### src/rtl/memory_round_ctrl_pkg.sv
// Shared definitions for the digit-memory round controller: FSM states,
// default sequence increment and the nibble/level helper functions.
package memory_round_ctrl_pkg;

  localparam logic [19:0] STEP_DEFAULT = 20'hC9A4F;

  typedef enum logic [2:0] {
    ST_IDLE  = 3'd0,
    ST_SEED  = 3'd1,
    ST_SHOW  = 3'd2,
    ST_GAP   = 3'd3,
    ST_INPUT = 3'd4,
    ST_PASS  = 3'd5,
    ST_FAIL  = 3'd6
  } state_e;

  // Folds a hex nibble onto 0..9 so every sequence value is a keypad digit.
  function automatic logic [3:0] map_digit(input logic [3:0] h);
    return (h < 4'd10) ? h : h - 4'd6;
  endfunction

  function automatic logic [3:0] level_len(input logic [1:0] lv);
    return 4'd4 + {1'b0, lv, 1'b0};
  endfunction

endpackage

### src/rtl/memory_round_ctrl_if.sv
// Round-controller bus: random seed source, level select, keypad strobe
// and the display / result signals returned to the game top level.
interface memory_round_ctrl_if;
  logic [19:0] count_in;
  logic        level_go;
  logic [1:0]  level;
  logic        key_valid;
  logic [3:0]  key_code;
  logic        busy;
  logic        disp_en;
  logic [3:0]  disp_digit;
  logic [3:0]  digit_idx;
  logic        expect_input;
  logic        result_valid;
  logic        result_pass;

  modport master (
    output count_in, level_go, level, key_valid, key_code,
    input  busy, disp_en, disp_digit, digit_idx, expect_input,
           result_valid, result_pass
  );

  modport slave (
    input  count_in, level_go, level, key_valid, key_code,
    output busy, disp_en, disp_digit, digit_idx, expect_input,
           result_valid, result_pass
  );
endinterface

### src/rtl/memory_round_ctrl_seq_digit_gen.sv
// Sequence state s(k): reloaded from the seed or stepped by STEP, with the
// current value mapped combinationally to a decimal digit.
module memory_round_ctrl_seq_digit_gen
  import memory_round_ctrl_pkg::*;
#(
  parameter logic [19:0] STEP = STEP_DEFAULT
) (
  input  logic        clk,
  input  logic        rst,
  input  logic        load,
  input  logic        advance,
  input  logic [19:0] seed,
  output logic [3:0]  digit
);

  logic [19:0] s_q;

  // NOTE: sequential state uses non-blocking assignments so every register
  // samples the pre-edge values, independent of block ordering.
  always_ff @(posedge clk) begin
    if (rst)          s_q <= '0;
    else if (load)    s_q <= seed;
    else if (advance) s_q <= s_q + STEP;
  end

  assign digit = map_digit(s_q[19:16]);

endmodule

### src/rtl/memory_round_ctrl.sv
// One round of the digit-memory game: capture seed, show the sequence,
// then check keypad entries against a replay of it and report pass/fail.
module memory_round_ctrl
  import memory_round_ctrl_pkg::*;
#(
  parameter logic [19:0] STEP     = STEP_DEFAULT,
  parameter int unsigned SHOW_CYC = 25000000,
  parameter int unsigned GAP_CYC  = 5000000,
  parameter int unsigned TMO_CYC  = 250000000
) (
  input  logic               clk,
  input  logic               keypad_0,
  memory_round_ctrl_if.slave bus
);

  localparam logic [2:0] IDLE  = ST_IDLE;
  localparam logic [2:0] SEED  = ST_SEED;
  localparam logic [2:0] SHOW  = ST_SHOW;
  localparam logic [2:0] GAP   = ST_GAP;
  localparam logic [2:0] INPUT = ST_INPUT;
  localparam logic [2:0] PASS  = ST_PASS;
  localparam logic [2:0] FAIL  = ST_FAIL;

  localparam logic [31:0] SHOW_LAST = 32'(SHOW_CYC - 1);
  localparam logic [31:0] GAP_LAST  = 32'(GAP_CYC - 1);
  localparam logic [31:0] TMO_LAST  = 32'(TMO_CYC - 1);

  logic [2:0]  state_q, state_d;
  logic [19:0] seed_q, seed_d;
  logic [3:0]  len_q, len_d;
  logic [3:0]  idx_q, idx_d;
  logic [31:0] timer_q, timer_d;
  logic        pass_q, pass_d;
  logic        seq_load, seq_adv;
  logic [3:0]  digit;
  logic        idx_last;

  memory_round_ctrl_seq_digit_gen #(.STEP(STEP)) u_seq (
    .clk     (clk),
    .rst     (keypad_0),
    .load    (seq_load),
    .advance (seq_adv),
    .seed    (seed_q),
    .digit   (digit)
  );

  assign idx_last = (idx_q == len_q - 4'd1);

  // NOTE: every signal written here gets a default first, so no path can
  // leave one unassigned and infer a latch.
  always_comb begin
    state_d  = state_q;
    seed_d   = seed_q;
    len_d    = len_q;
    idx_d    = idx_q;
    timer_d  = '0;
    pass_d   = pass_q;
    seq_load = 1'b0;
    seq_adv  = 1'b0;
    case (state_q)
      IDLE: begin
        if (bus.level_go) begin
          seed_d  = bus.count_in;
          len_d   = level_len(bus.level);
          pass_d  = 1'b0;
          state_d = SEED;
        end
      end
      SEED: begin
        seq_load = 1'b1;
        idx_d    = '0;
        state_d  = SHOW;
      end
      SHOW: begin
        timer_d = timer_q + 32'd1;
        if (timer_q == SHOW_LAST) begin
          timer_d = '0;
          state_d = GAP;
        end
      end
      GAP: begin
        timer_d = timer_q + 32'd1;
        if (timer_q == GAP_LAST) begin
          timer_d = '0;
          if (!idx_last) begin
            idx_d   = idx_q + 4'd1;
            seq_adv = 1'b1;
            state_d = SHOW;
          end else begin
            // Rewind to s0 so the replay checks keys against the same digits.
            idx_d    = '0;
            seq_load = 1'b1;
            state_d  = INPUT;
          end
        end
      end
      INPUT: begin
        timer_d = timer_q + 32'd1;
        // A key arriving on the expiry cycle takes priority over the timeout.
        if (bus.key_valid) begin
          if (bus.key_code <= 4'd9 && bus.key_code == digit) begin
            if (idx_last) begin
              pass_d  = 1'b1;
              state_d = PASS;
            end else begin
              idx_d   = idx_q + 4'd1;
              seq_adv = 1'b1;
              timer_d = '0;
            end
          end else begin
            state_d = FAIL;
          end
        end else if (timer_q == TMO_LAST) begin
          state_d = FAIL;
        end
      end
      PASS, FAIL: state_d = IDLE;
      default:    state_d = IDLE;
    endcase
  end

  always_ff @(posedge clk) begin
    if (keypad_0) begin
      state_q <= IDLE;
      seed_q  <= '0;
      len_q   <= '0;
      idx_q   <= '0;
      timer_q <= '0;
      pass_q  <= 1'b0;
    end else begin
      state_q <= state_d;
      seed_q  <= seed_d;
      len_q   <= len_d;
      idx_q   <= idx_d;
      timer_q <= timer_d;
      pass_q  <= pass_d;
    end
  end

  assign bus.busy         = (state_q != IDLE);
  assign bus.disp_en      = (state_q == SHOW);
  assign bus.disp_digit   = (state_q == SHOW) ? digit : 4'd0;
  assign bus.digit_idx    = idx_q;
  assign bus.expect_input = (state_q == INPUT);
  assign bus.result_valid = (state_q == PASS) || (state_q == FAIL);
  assign bus.result_pass  = pass_q;

endmodule

### src/flat_wrapper.sv
// flat-port wrapper written by rule: the top's interface ports become plain ports
module memory_round_ctrl_flat import memory_round_ctrl_pkg::*;
#(
  parameter logic [19:0] STEP     = STEP_DEFAULT,
  parameter int unsigned SHOW_CYC = 25000000,
  parameter int unsigned GAP_CYC  = 5000000,
  parameter int unsigned TMO_CYC  = 250000000
)
  (clk, keypad_0, bus_count_in, bus_level_go, bus_level, bus_key_valid, bus_key_code, bus_busy, bus_disp_en, bus_disp_digit, bus_digit_idx, bus_expect_input, bus_result_valid, bus_result_pass);
  memory_round_ctrl_if bus_i ();
  input  logic clk;
  input  logic keypad_0;
  input wire logic [$bits(bus_i.count_in)-1:0] bus_count_in;
  input wire logic [$bits(bus_i.level_go)-1:0] bus_level_go;
  input wire logic [$bits(bus_i.level)-1:0] bus_level;
  input wire logic [$bits(bus_i.key_valid)-1:0] bus_key_valid;
  input wire logic [$bits(bus_i.key_code)-1:0] bus_key_code;
  output wire logic [$bits(bus_i.busy)-1:0] bus_busy;
  output wire logic [$bits(bus_i.disp_en)-1:0] bus_disp_en;
  output wire logic [$bits(bus_i.disp_digit)-1:0] bus_disp_digit;
  output wire logic [$bits(bus_i.digit_idx)-1:0] bus_digit_idx;
  output wire logic [$bits(bus_i.expect_input)-1:0] bus_expect_input;
  output wire logic [$bits(bus_i.result_valid)-1:0] bus_result_valid;
  output wire logic [$bits(bus_i.result_pass)-1:0] bus_result_pass;
  assign bus_i.count_in = bus_count_in;
  assign bus_i.level_go = bus_level_go;
  assign bus_i.level = bus_level;
  assign bus_i.key_valid = bus_key_valid;
  assign bus_i.key_code = bus_key_code;
  assign bus_busy = bus_i.busy;
  assign bus_disp_en = bus_i.disp_en;
  assign bus_disp_digit = bus_i.disp_digit;
  assign bus_digit_idx = bus_i.digit_idx;
  assign bus_expect_input = bus_i.expect_input;
  assign bus_result_valid = bus_i.result_valid;
  assign bus_result_pass = bus_i.result_pass;
  memory_round_ctrl #(.STEP(STEP), .SHOW_CYC(SHOW_CYC), .GAP_CYC(GAP_CYC), .TMO_CYC(TMO_CYC)) u_core (.clk(clk), .keypad_0(keypad_0), .bus(bus_i));
endmodule
### config.mk
export PLATFORM = asap7
export DESIGN_NAME = memory_round_ctrl_flat
export DESIGN_NICKNAME = d
export VERILOG_FILES = /design/src/rtl/memory_round_ctrl_pkg.sv /design/src/rtl/memory_round_ctrl_if.sv /design/src/rtl/memory_round_ctrl_seq_digit_gen.sv /design/src/rtl/memory_round_ctrl.sv /design/src/flat_wrapper.sv
export SDC_FILE = /design/constraint.sdc
export NUM_CORES = 1
export LEC_CHECK = 0
export ABC_AREA = 1
export BUFFER_PORTS_ARGS = -buffer_cell BUFx2_ASAP7_75t_R
export CAP_MARGIN = 0
export CORE_ASPECT_RATIO = 1.25
export CORE_MARGIN = 0.5
export CORE_UTILIZATION = 55
export CORNER = WC
export DETAILED_ROUTE_END_ITERATION = 16
export PLACE_DENSITY = 0.78
export SLEW_MARGIN = 20
export SYNTH_ARGS = -nofsm -noshare
export SYNTH_HDL_FRONTEND = slang
export SYNTH_HIERARCHICAL = 1
export SYNTH_MINIMUM_KEEP_SIZE = 0
export SYNTH_SLANG_ARGS = --single-unit
export TNS_END_PERCENT = 10
### constraint.sdc
# times in ps, capacitances in fF
create_clock -name clk -period 540 [get_ports clk]
set_input_delay 27 -clock clk [delete_from_list [all_inputs] [get_ports clk]]
set_output_delay 27 -clock clk [all_outputs]
set_load 0.5 [all_outputs]
==> results of run 1 <==
-- through the flow --
stage | util | power, µW | setup WS, ps | setup TNS (ps)
3_3_place_gp | 0.6047 | 397.6 | 5.770 | 0
3_5_place_dp | 0.6047 | 401.0 | -6.972 | -11.35
2_1_floorplan | - | 374.6 | -30.48 | -649.0
5_1_grt | 0.6462 | 520.6 | -36.52 | -878.4
6_report | 0.6462 | 504.0 | -8.224 | -26.07
4_1_cts | 0.6413 | 502.0 | -8.632 | -15.71
-- metal layers --
| layer | up-vias | track usage | wire (µm) | share of wire |
|---|---|---|---|---|
| M1 | 2384 | - | - | - |
| M2 | 3108 | 0.2375 | 546 | 0.35 |
| M3 | 236 | 0.2600 | 867 | 0.56 |
| M4 | 53 | 0.02398 | 84 | 0.055 |
| M5 | 0 | 0.03194 | 43 | 0.028 |
| M6 | 0 | 0 | 0 | 0 |
| M7 | - | 0 | 0 | 0 |
-- placed cells by master (no fill, tap or decap), types with 5 or more instances in the layout --
master / Yosys / routed
BUFx2: 15 / 119
XNOR2x2: 5 / 5
NOR2x2: 37 / 38
AND2x2: 31 / 31
INVx3: 3 / 5
OAI21x1: 31 / 31
NAND2x1: 52 / 52
XOR2x2: 29 / 29
AO22x1: 8 / 6
INVx1: 102 / 99
NAND3x1: 16 / 16
AOI21x1: 36 / 36
DFFHQNx1: 83 / 83
BUFx4: 0 / 9
AND3x1: 27 / 27
BUFx3: 1 / 6
AND4x1: 10 / 10
NOR3x1: 7 / 7
INVx2: 4 / 6
NOR2x1: 59 / 58
AO21x1: 9 / 8
AOI22x1: 9 / 9
OR3x1: 11 / 11
OA21x2: 63 / 63
-- power by group --
part,internal [µW],switching [µW],total [µW]
Clock,47.4,51.9,99.3
Combinational,89.9,117,208
Sequential,182,14.9,197
-- state kept, by name (all words and copies together), names as in the netlist --
name / flops
u_core/seed_q: 20
u_core/u_seq/s_q: 20
u_core/bus.result_pass: 1
u_core/len_q: 3
u_core/timer_q: 32
u_core/bus.digit_idx: 4
u_core/state_q: 3
-- layout make-up --
| class | instances | area share |
|---|---|---|
| repair buffers | 129 | 0.1039 |
| flip-flops and latches | 83 | 0.2556 |
| clock buffers | 11 | 0.01648 |
| clock inverters | 4 | 0.003850 |
| inverters | 110 | 0.05374 |
| well taps | 100 | 0.03080 |
| multi-input cells | 454 | 0.5356 |
-- logic make-up after synthesis --
family	synth area share
flip-flops	0.2948
AND/OR/NAND/NOR	0.3240
buffers and inverters	0.08863
AO/OA/AOI/OAI	0.2218
XOR/XNOR	0.07069
-- worst max-delay path: stages, from the launching register on --
cell,delay [ps]
DFFHQNx1,92
INVx2,24
AO21x1,39
NOR2x1,30
AOI21x1,41
OAI21x1,27
NAND2x1,23
NOR2x1,26
NAND3x1,38
OAI22x1,35
BUFx2,47
AO21x1,34
AO21x1,31
OA211x2,54
-- path summary, 6_finish.rpt --
path | from | to | slack, ps | depth (start not counted)
min reg2reg | u_core/seed_q[17] | u_core/u_seq/s_q[17] | 95 | 3
min | bus_count_in[10] | u_core/seed_q[10] | 12 | 4
max | u_core/u_seq/s_q[18] | u_core/u_seq/s_q[4] | -8 | 13
max reg2reg | u_core/u_seq/s_q[18] | u_core/u_seq/s_q[4] | -8 | 13
-- repair_timing --
action                                  in CTS  in global routing
hold endpoints to repair                    30                  2
endpoints found under the setup margin       9                 56
resized for setup                            0                  7
hold buffers                                45                  2
pin swaps                                    2                  3
setup buffers                                2                  5
==> flow_metrics.env, run 1 <==
export IMPL_cp_data_required_time_ps=632
export IMPL_vias_per_cell=6.488
export IMPL_crit_type="register to register"
export IMPL_layout_drive_gt1_share=0.4159
export IMPL_multi_input_area_um2=50.71
export IMPL_path_clk_slew_ps=41
export IMPL_n_antenna_cell=0
export IMPL_synth_area_top_cells="DFFHQNx1 29%, OA21x2 7.8%, NOR2x2 6.6%"
export IMPL_syn_nets=698
export IMPL_worst_hold_slack_ps=12.14
export IMPL_synth_top_area_share=0.2948
export IMPL_initial_core_util=0.5602
export IMPL_ant_nets=0
export IMPL_yosys_register_bits=83
export IMPL_syn_to_final_growth_pct=15.35
export IMPL_period_needed_ps=548.2
export IMPL_tightest_slew_ps=154.3
export IMPL_ys_flop_type="DFFHQNx1"
export IMPL_crit_path_max_fanout=4
export IMPL_ys_top_cells_by_count="102 x INVx1, 83 x DFFHQNx1, 63 x OA21x2"
export IMPL_wl_per_cell_um=1.730
export IMPL_clock_skew_ps=7.686
export IMPL_grt_pass1_wl_um=2559
export IMPL_coreArea_um2=146.5
export IMPL_grt_util_all_layers=0.1153
export IMPL_ioPinCount=43
export IMPL_fmax_mhz=1824
export IMPL_synth_async_reset_ratio=0
export IMPL_hold_class="input pin to register"
export IMPL_fin_crit_sh=1.015
export IMPL_fin_nets=817
export IMPL_numCtsBuffers=9
export IMPL_max_slew_margin_rel=0.5179
export IMPL_synthCells=668
export IMPL_leakagePower_uw=1.222
export IMPL_power_density_nw_per_um2=5323
export IMPL_die_width_um=11.93
export IMPL_nFillCells=751
export IMPL_cp_start_kind="register"
export IMPL_gp_congestion=0.5563
export IMPL_synth_most_common_cell="INVx1"
export IMPL_yosysWarnings=34
export IMPL_max_cap_violations=0
export IMPL_dp_cells=822
export IMPL_root_buffer="BUFx4"
export IMPL_portBuffers=42
export IMPL_ys_types=35
export IMPL_syn_avg_cell_area_um2=0.1229
export IMPL_cts_tree="done"
export IMPL_synth_seq_area_share=0.2948
export IMPL_yosysTopAreaCell="DFFHQNx1"
export IMPL_cp_end_kind="register"
export IMPL_dp_hpwl_um=1199
export IMPL_slew_violations=0
export IMPL_ff_latch_area_um2=24.20
export IMPL_placed_cell_area_um2=88.60
export IMPL_cts_htree_levels=3
export IMPL_setup_slack_ps=-8.224
export IMPL_status="finished, violations left"
export IMPL_synth_area_um2=82.09
export IMPL_final_cells=891
export IMPL_firstDrtPassIters=4
export IMPL_violations="setup timing"
export IMPL_finalHoldViolations=0
export IMPL_critPathArrivalTime_ps=640
export IMPL_dieArea_um2=174.8
export IMPL_setup_viol=9
export IMPL_grt_pass1_vias=5726
export IMPL_overflow=0
export IMPL_row_count=50
export IMPL_ir_worst_vdd_v=0.004068
export IMPL_postRouteWirelength_um=1541
export IMPL_ctsLongestPathBuffers=2
export IMPL_drc_errors=0
export IMPL_vias=5781
export IMPL_grt_max_degree=25
export IMPL_fp_dieH_um=14.66
export IMPL_insertion_delay_ps=97
export IMPL_drt_iter0_drc=96
export IMPL_cts_sinks=83
export IMPL_stdcell_area_um2=94.68
export IMPL_rsz0062_at_grt="yes"
Power figures use the tool's default switching activity.
==> inputs of run 2 (changes only) <==
==> constraint.sdc (replaced) <==
# times in ps, capacitances in fF
create_clock -name clk -period 450 [get_ports clk]
set_input_delay 22.5 -clock clk [delete_from_list [all_inputs] [get_ports clk]]
set_output_delay 22.5 -clock clk [all_outputs]
set_load 0.5 [all_outputs]
==> flow_metrics.env, run 2 (same netlist as run 1, synthesis figures left out) <==
export IMPL_min_to="u_core/seed_q[11]"
export IMPL_nFillCells=721
export IMPL_cts_sinks=83
export IMPL_slew_violations=0
export IMPL_max_slew_margin_rel=0.5728
export IMPL_wl_per_cell_um=1.634
export IMPL_cts_htree_levels=3
export IMPL_drt_iter0_drc=67
export IMPL_dp_hpwl_um=1241
export IMPL_row_count=50
export IMPL_cp_num_buf_inv=3
export IMPL_fp_dieH_um=14.66
export IMPL_path_cells="INVx2 -> AO21x1 -> NOR2x1 -> AOI21x1 -> OAI22x1 -> NOR2x1 -> NAND3x1 -> OAI22x1 -> INVx2 -> NOR2x2 -> INVx4 -> OR3x1 -> AOI21x1"
export IMPL_cp_end_kind="register"
export IMPL_critPathTopFamily="simple AND/OR/NAND/NOR gates"
export IMPL_finalHoldViolations=0
export IMPL_clock_power_share=0.180
export IMPL_dr_wl_m4_um=78
export IMPL_coreArea_um2=146.5
export IMPL_reg_largest_list="u_core/timer_q x32, u_core/seed_q x20, u_core/u_seq/s_q x20"
export IMPL_whs_path_depth=4
export IMPL_die_width_um=11.93
export IMPL_rsz0062_at_grt="yes"
export IMPL_grt_pass1_vias=6005
export IMPL_wl_m2_um=552
export IMPL_grt_max_degree=22
export IMPL_ctsLongestPathBuffers=2
export IMPL_power_density_nw_per_um2=6118
export IMPL_switching_power_uw=223.5
export IMPL_syn_to_final_growth_pct=21.53
export IMPL_hold_class="input pin to register"
export IMPL_numCtsBuffers=9
export IMPL_path_clk_slew_ps=43
export IMPL_switching_share=0.3662
export IMPL_overflow=0
export IMPL_postRouteWirelength_um=1570
export IMPL_final_common_cell="BUFx2"
export IMPL_initial_core_util=0.5602
export IMPL_crit_type="register to register"
export IMPL_comb_power_share=0.435
export IMPL_r2r_start="u_core/u_seq/s_q[18]"
export IMPL_n_antenna_cell=0
export IMPL_clock_skew_ps=9.184
export IMPL_portBuffers=42
export IMPL_dp_cells=892
export IMPL_p_int_uw=385.4
export IMPL_setup_viol=60
export IMPL_violations="setup timing"
export IMPL_slowest_delay_ps=92
export IMPL_final_cells=961
export IMPL_firstDrtPassIters=3
export IMPL_ant_nets=0
export IMPL_regMostFlops="u_core/timer_q"
export IMPL_status="finished, violations left"
export IMPL_r2r_end="u_core/u_seq/s_q[7]"
export IMPL_ff2ff_path_depth=13
export IMPL_dieArea_um2=174.8
export IMPL_ioPinCount=43
export IMPL_fin_nets=887
export IMPL_utilization=0.6808
export IMPL_fmax_mhz=1875
export IMPL_insertion_delay_ps=97
export IMPL_setup_slack_ps=-83.20
export IMPL_layout_drive_gt1_share=0.4646
export IMPL_root_buffer="BUFx4"
export IMPL_cp_start_kind="register"
export IMPL_vias_per_cell=6.349
export IMPL_cts_tree="done"
export IMPL_grt_pass1_wl_um=2610
export IMPL_crit_path_max_fanout=8
export IMPL_period_needed_ps=533.2
export IMPL_place_worst_setup_slack_ps=-84.65
export IMPL_cp_data_required_time_ps=523
export IMPL_drc_errors=0
export IMPL_sequentialPowerShare=0.386
export IMPL_fin_total_pwr_uw=610.3
export IMPL_min_delay_start="bus_count_in[11]"
export IMPL_gp_congestion=0.5722
export IMPL_max_cap_violations=0
export IMPL_leakagePower_uw=1.341
export IMPL_m3WireLength_um=909
export IMPL_largest_reg_flops=32
export IMPL_tightest_slew_ps=136.7
export IMPL_grt_util_all_layers=0.1168
export IMPL_critPathSlowestCell="DFFHQNx1"
export IMPL_r2r_slack_ps=-83
export IMPL_critPathArrivalTime_ps=606
export IMPL_vias=6101
export IMPL_ir_worst_vdd_v=0.003710
export IMPL_fin_crit_sh=1.185
export IMPL_final_cell_mix="183 x BUFx2, 99 x INVx1, 83 x DFFHQNx1, 63 x OA21x2, 57 x NOR2x1"
[run 2: changes by cell type in the layout (fill, tap and decap cells not counted)]
cell,before,now
BUFx3,6,12
BUFx5,0,1
BUFx12f,0,1
BUFx6f,3,2
INVx3,5,4
INVx5,2,3
BUFx2,119,183
NOR2x2,38,39
NOR2x1,58,57
BUFx24,1,0
[run 2: cell type report]
class / count / area [µm²] / share of cell area
flip-flops and latches: 83 / 24.20 / 0.2426
clock buffers: 11 / 1.327 / 0.01330
well taps: 100 / 2.916 / 0.02923
multi-input cells: 454 / 50.77 / 0.5089
repair buffers: 199 / 15.06 / 0.1510
inverters: 110 / 5.088 / 0.05101
clock inverters: 4 / 0.3937 / 0.003946
[run 2: worst min-delay path, delay by kind of cell]
| family | cells | cell delay, ps |
|---|---|---|
| AO/OA/AOI/OAI | 1 | 35 |
| buffers and inverters | 3 | 75 |
[run 2: stage by stage]
| stage | hold slack, ps | setup TNS [ps] | instance area [µm²] |
|---|---|---|---|
| after global routing | 1.141 | -4819 | 99.76 |
| after global placement | 65.07 | -3304 | 93.76 |
| after CTS | 5.545 | -3774 | 99.61 |
| after detailed placement | 65.24 | -3788 | 93.76 |
| final | 8.336 | -4023 | 99.76 |
| after floorplan | 39.64 | -5453 | 82.22 |
[run 2: routing by layer]
| metal | up-vias | share of wire | global-route usage |
|---|---|---|---|
| M7 | - | 0 | 0 |
| M6 | 0 | 0 | 0 |
| M5 | 0 | 0.019 | 0.02697 |
| M4 | 44 | 0.050 | 0.02163 |
| M3 | 221 | 0.58 | 0.2716 |
| M2 | 3313 | 0.35 | 0.2379 |
| M1 | 2523 | - | - |
[run 2: power groups by stage]
stage	Clock, µW	Sequential (µW)	Combinational, µW
after floorplan	0	245	204
after global placement	0	243	247
after detailed placement	0	243	250
after CTS	111	235	263
after global routing	116	237	277
final	110	235	265
[run 2: how the worst max path moves through the flow]
| stage | startpoint | to | slack [ps] | depth (start not counted) |
|---|---|---|---|---|
| after floorplan | u_core/u_seq/s_q[18] | u_core/u_seq/s_q[4] | -120 | 14 |
| after global placement | u_core/u_seq/s_q[18] | u_core/u_seq/s_q[3] | -72 | 14 |
| after detailed placement | u_core/u_seq/s_q[18] | u_core/u_seq/s_q[3] | -85 | 14 |
| after CTS | u_core/u_seq/s_q[18] | u_core/u_seq/s_q[3] | -84 | 14 |
| after global routing | u_core/u_seq/s_q[18] | u_core/u_seq/s_q[7] | -99 | 13 |
| final | u_core/u_seq/s_q[18] | u_core/u_seq/s_q[7] | -83 | 13 |
[run 2: repair_timing]
| action | 4_1_cts | 5_1_grt |
|---|---|---|
| resized for setup | 9 | 2 |
| setup buffers | 4 | 1 |
| hold buffers | 49 | 0 |
| endpoints found under the hold margin | 29 | 0 |
| setup endpoints to repair | 59 | 64 |
| pin swaps | 15 | 4 |
==> inputs of run 3 (changes only) <==
--- a/config.mk
+++ b/config.mk
@@ -10,10 +10,9 @@
 export CAP_MARGIN = 0
 export CORE_ASPECT_RATIO = 1.25
 export CORE_MARGIN = 0.5
-export CORE_UTILIZATION = 55
+export CORE_UTILIZATION = 30
 export CORNER = WC
 export DETAILED_ROUTE_END_ITERATION = 16
-export PLACE_DENSITY = 0.78
 export SLEW_MARGIN = 20
 export SYNTH_ARGS = -nofsm -noshare
 export SYNTH_HDL_FRONTEND = slang
==> flow_metrics.env, run 3 (same netlist as run 1, synthesis figures left out) <==
export IMPL_placed_cell_area_um2=95.05
export IMPL_overflow=0
export IMPL_insertion_delay_ps=97
export IMPL_n_antenna_cell=0
export IMPL_r2r_start="u_core/u_seq/s_q[18]"
export IMPL_finalHoldViolations=0
export IMPL_crit_type="register to register"
export IMPL_min_to="u_core/seed_q[6]"
export IMPL_initial_core_util=0.3033
export IMPL_hold_class="input pin to register"
export IMPL_die_width_um=15.80
export IMPL_ff2ff_path_depth=14
export IMPL_postRouteWirelength_um=1636
export IMPL_clock_power_share=0.211
export IMPL_layout_drive_gt1_share=0.4658
export IMPL_fp_dieH_um=19.49
export IMPL_cp_data_required_time_ps=544
export IMPL_ioPinCount=43
export IMPL_fin_nets=888
export IMPL_period_needed_ps=534.4
export IMPL_m3WireLength_um=934
export IMPL_final_cells=999
export IMPL_coreArea_um2=270.7
export IMPL_stdcell_area_um2=101.6
export IMPL_portBuffers=42
export IMPL_sequentialPowerShare=0.370
export IMPL_status="finished, violations left"
export IMPL_cp_start_kind="register"
export IMPL_numCtsBuffers=9
export IMPL_dieArea_um2=307.9
export IMPL_dp_cells=930
export IMPL_row_count=68
export IMPL_cts_tree="done"
export IMPL_final_common_cell="BUFx2"
export IMPL_gp_congestion=0.5746
export IMPL_slew_violations=0
export IMPL_comb_power_share=0.419
export IMPL_rsz0062_at_grt="yes"
export IMPL_cts_sinks=83
export IMPL_vias=5895
export IMPL_root_buffer="BUFx4"
export IMPL_r2r_end="u_core/u_seq/s_q[4]"
export IMPL_grt_max_degree=25
export IMPL_clock_skew_ps=6.808
export IMPL_whs_path_depth=4
export IMPL_fmax_mhz=1871
export IMPL_ant_nets=0
export IMPL_cts_htree_levels=3
export IMPL_grt_pass1_vias=5864
export IMPL_cp_end_kind="register"
export IMPL_min_delay_start="bus_count_in[6]"
export IMPL_tightest_slew_ps=155.3
export IMPL_dr_wl_m4_um=57
export IMPL_fin_crit_sh=1.187
export IMPL_p_int_uw=407.1
export IMPL_nFillCells=1388
export IMPL_tns_ps=-4008
export IMPL_setup_viol=59
export IMPL_regMostFlops="u_core/timer_q"
export IMPL_final_cell_mix="182 x BUFx2, 100 x INVx1, 83 x DFFHQNx1, 63 x OA21x2, 57 x NOR2x1"
export IMPL_power_density_nw_per_um2=6273
export IMPL_wl_m2_um=599
export IMPL_ir_worst_vdd_v=0.002789
export IMPL_setup_slack_ps=-84.36
export IMPL_grt_pass1_wl_um=2669
export IMPL_drt_iter0_drc=67
export IMPL_reg_largest_list="u_core/timer_q x32, u_core/seed_q x20, u_core/u_seq/s_q x20"
export IMPL_crit_path_max_fanout=3
export IMPL_ctsLongestPathBuffers=2
export IMPL_path_clk_slew_ps=44
export IMPL_drc_errors=0
export IMPL_vias_per_cell=5.901
export IMPL_syn_to_final_growth_pct=23.75
export IMPL_leakagePower_uw=1.361
export IMPL_max_slew_margin_rel=0.5147
export IMPL_firstDrtPassIters=4
export IMPL_top_layer_used="M5"
export IMPL_switching_power_uw=228.8
export IMPL_violations="setup timing"
export IMPL_switching_share=0.3591
export IMPL_wl_per_cell_um=1.638
export IMPL_critPathArrivalTime_ps=629
export IMPL_grt_util_all_layers=0.06787
export IMPL_max_cap_violations=0
export IMPL_dp_hpwl_um=1304
export IMPL_largest_reg_flops=32
export IMPL_r2r_slack_ps=-84
==> run 3: final cells by class <==
class,instances,area (µm²),area share
Tap cell,136,3.966,0.03904
Timing Repair Buffer,200,15.25,0.1501
Clock inverter,5,0.4666,0.004593
Multi-Input combinational cell,454,50.83,0.5004
Inverter,110,5.074,0.04995
Sequential cell,83,24.20,0.2383
Clock buffer,11,1.793,0.01765
==> run 3: per-layer routing <==
layer | track usage | vias up
M6 | 0 | 0
M3 | 0.1585 | 157
M5 | 0.01742 | 0
M2 | 0.1350 | 3167
M4 | 0.01306 | 45
M7 | 0 | -
M1 | - | 2526
==> run 3: what timing repair did <==
item | in CTS | in global routing
setup buffers | 5 | 1
endpoints found under the setup margin | 59 | 65
gates resized for setup | 7 | 5
pin swaps | 7 | 2
hold endpoints to repair | 28 | 2
hold buffers | 45 | 2
gates cloned | 0 | 0
==> run 3: power groups by stage <==
| stage | Clock [µW] | Combinational [µW] | Sequential (µW) |
|---|---|---|---|
| 6_report | 134 | 267 | 236 |
| 5_1_grt | 142 | 281 | 237 |
| 4_1_cts | 137 | 266 | 236 |
| 3_5_place_dp | 0 | 256 | 244 |
| 3_3_place_gp | 0 | 254 | 244 |
| 2_1_floorplan | 0 | 204 | 245 |
==> run 3: stage by stage <==
| step | hold slack [ps] | util | total power (µW) | worst slack, ps |
|---|---|---|---|---|
| final | 7.590 | 0.3753 | 637.2 | -84.36 |
| after global routing | 0.1372 | 0.3753 | 660.5 | -111.3 |
| after CTS | 0.5260 | 0.3738 | 638.4 | -84.11 |
| after detailed placement | 65.17 | 0.3512 | 499.2 | -80.98 |
| after global placement | 65.25 | 0.3512 | 498.2 | -71.48 |
| after floorplan | 39.64 | - | 449.3 | -120.5 |
==> run 3: how the worst max path moves through the flow <==
stage,to,depth (start not counted),start,slack [ps]
2_1_floorplan,u_core/u_seq/s_q[4],14,u_core/u_seq/s_q[18],-120
3_3_place_gp,u_core/u_seq/s_q[3],14,u_core/u_seq/s_q[18],-71
3_5_place_dp,u_core/u_seq/s_q[3],14,u_core/u_seq/s_q[18],-81
4_1_cts,u_core/u_seq/s_q[3],14,u_core/u_seq/s_q[18],-84
5_1_grt,u_core/u_seq/s_q[4],14,u_core/u_seq/s_q[18],-111
6_report,u_core/u_seq/s_q[4],14,u_core/u_seq/s_q[18],-84
==> run 3: worst max-delay path, cell delays in order, from the launching register on <==
cell      delay [ps]
DFFHQNx1          93
INVx2             21
AO21x1            41
NOR2x1            29
INVx1             29
OAI21x1           26
NAND2x1           19
NOR2x1            27
NAND3x1           24
OAI22x1           36
INVx2             28
BUFx6f            31
OR3x1             43
AO21x1            32
OA211x2           52
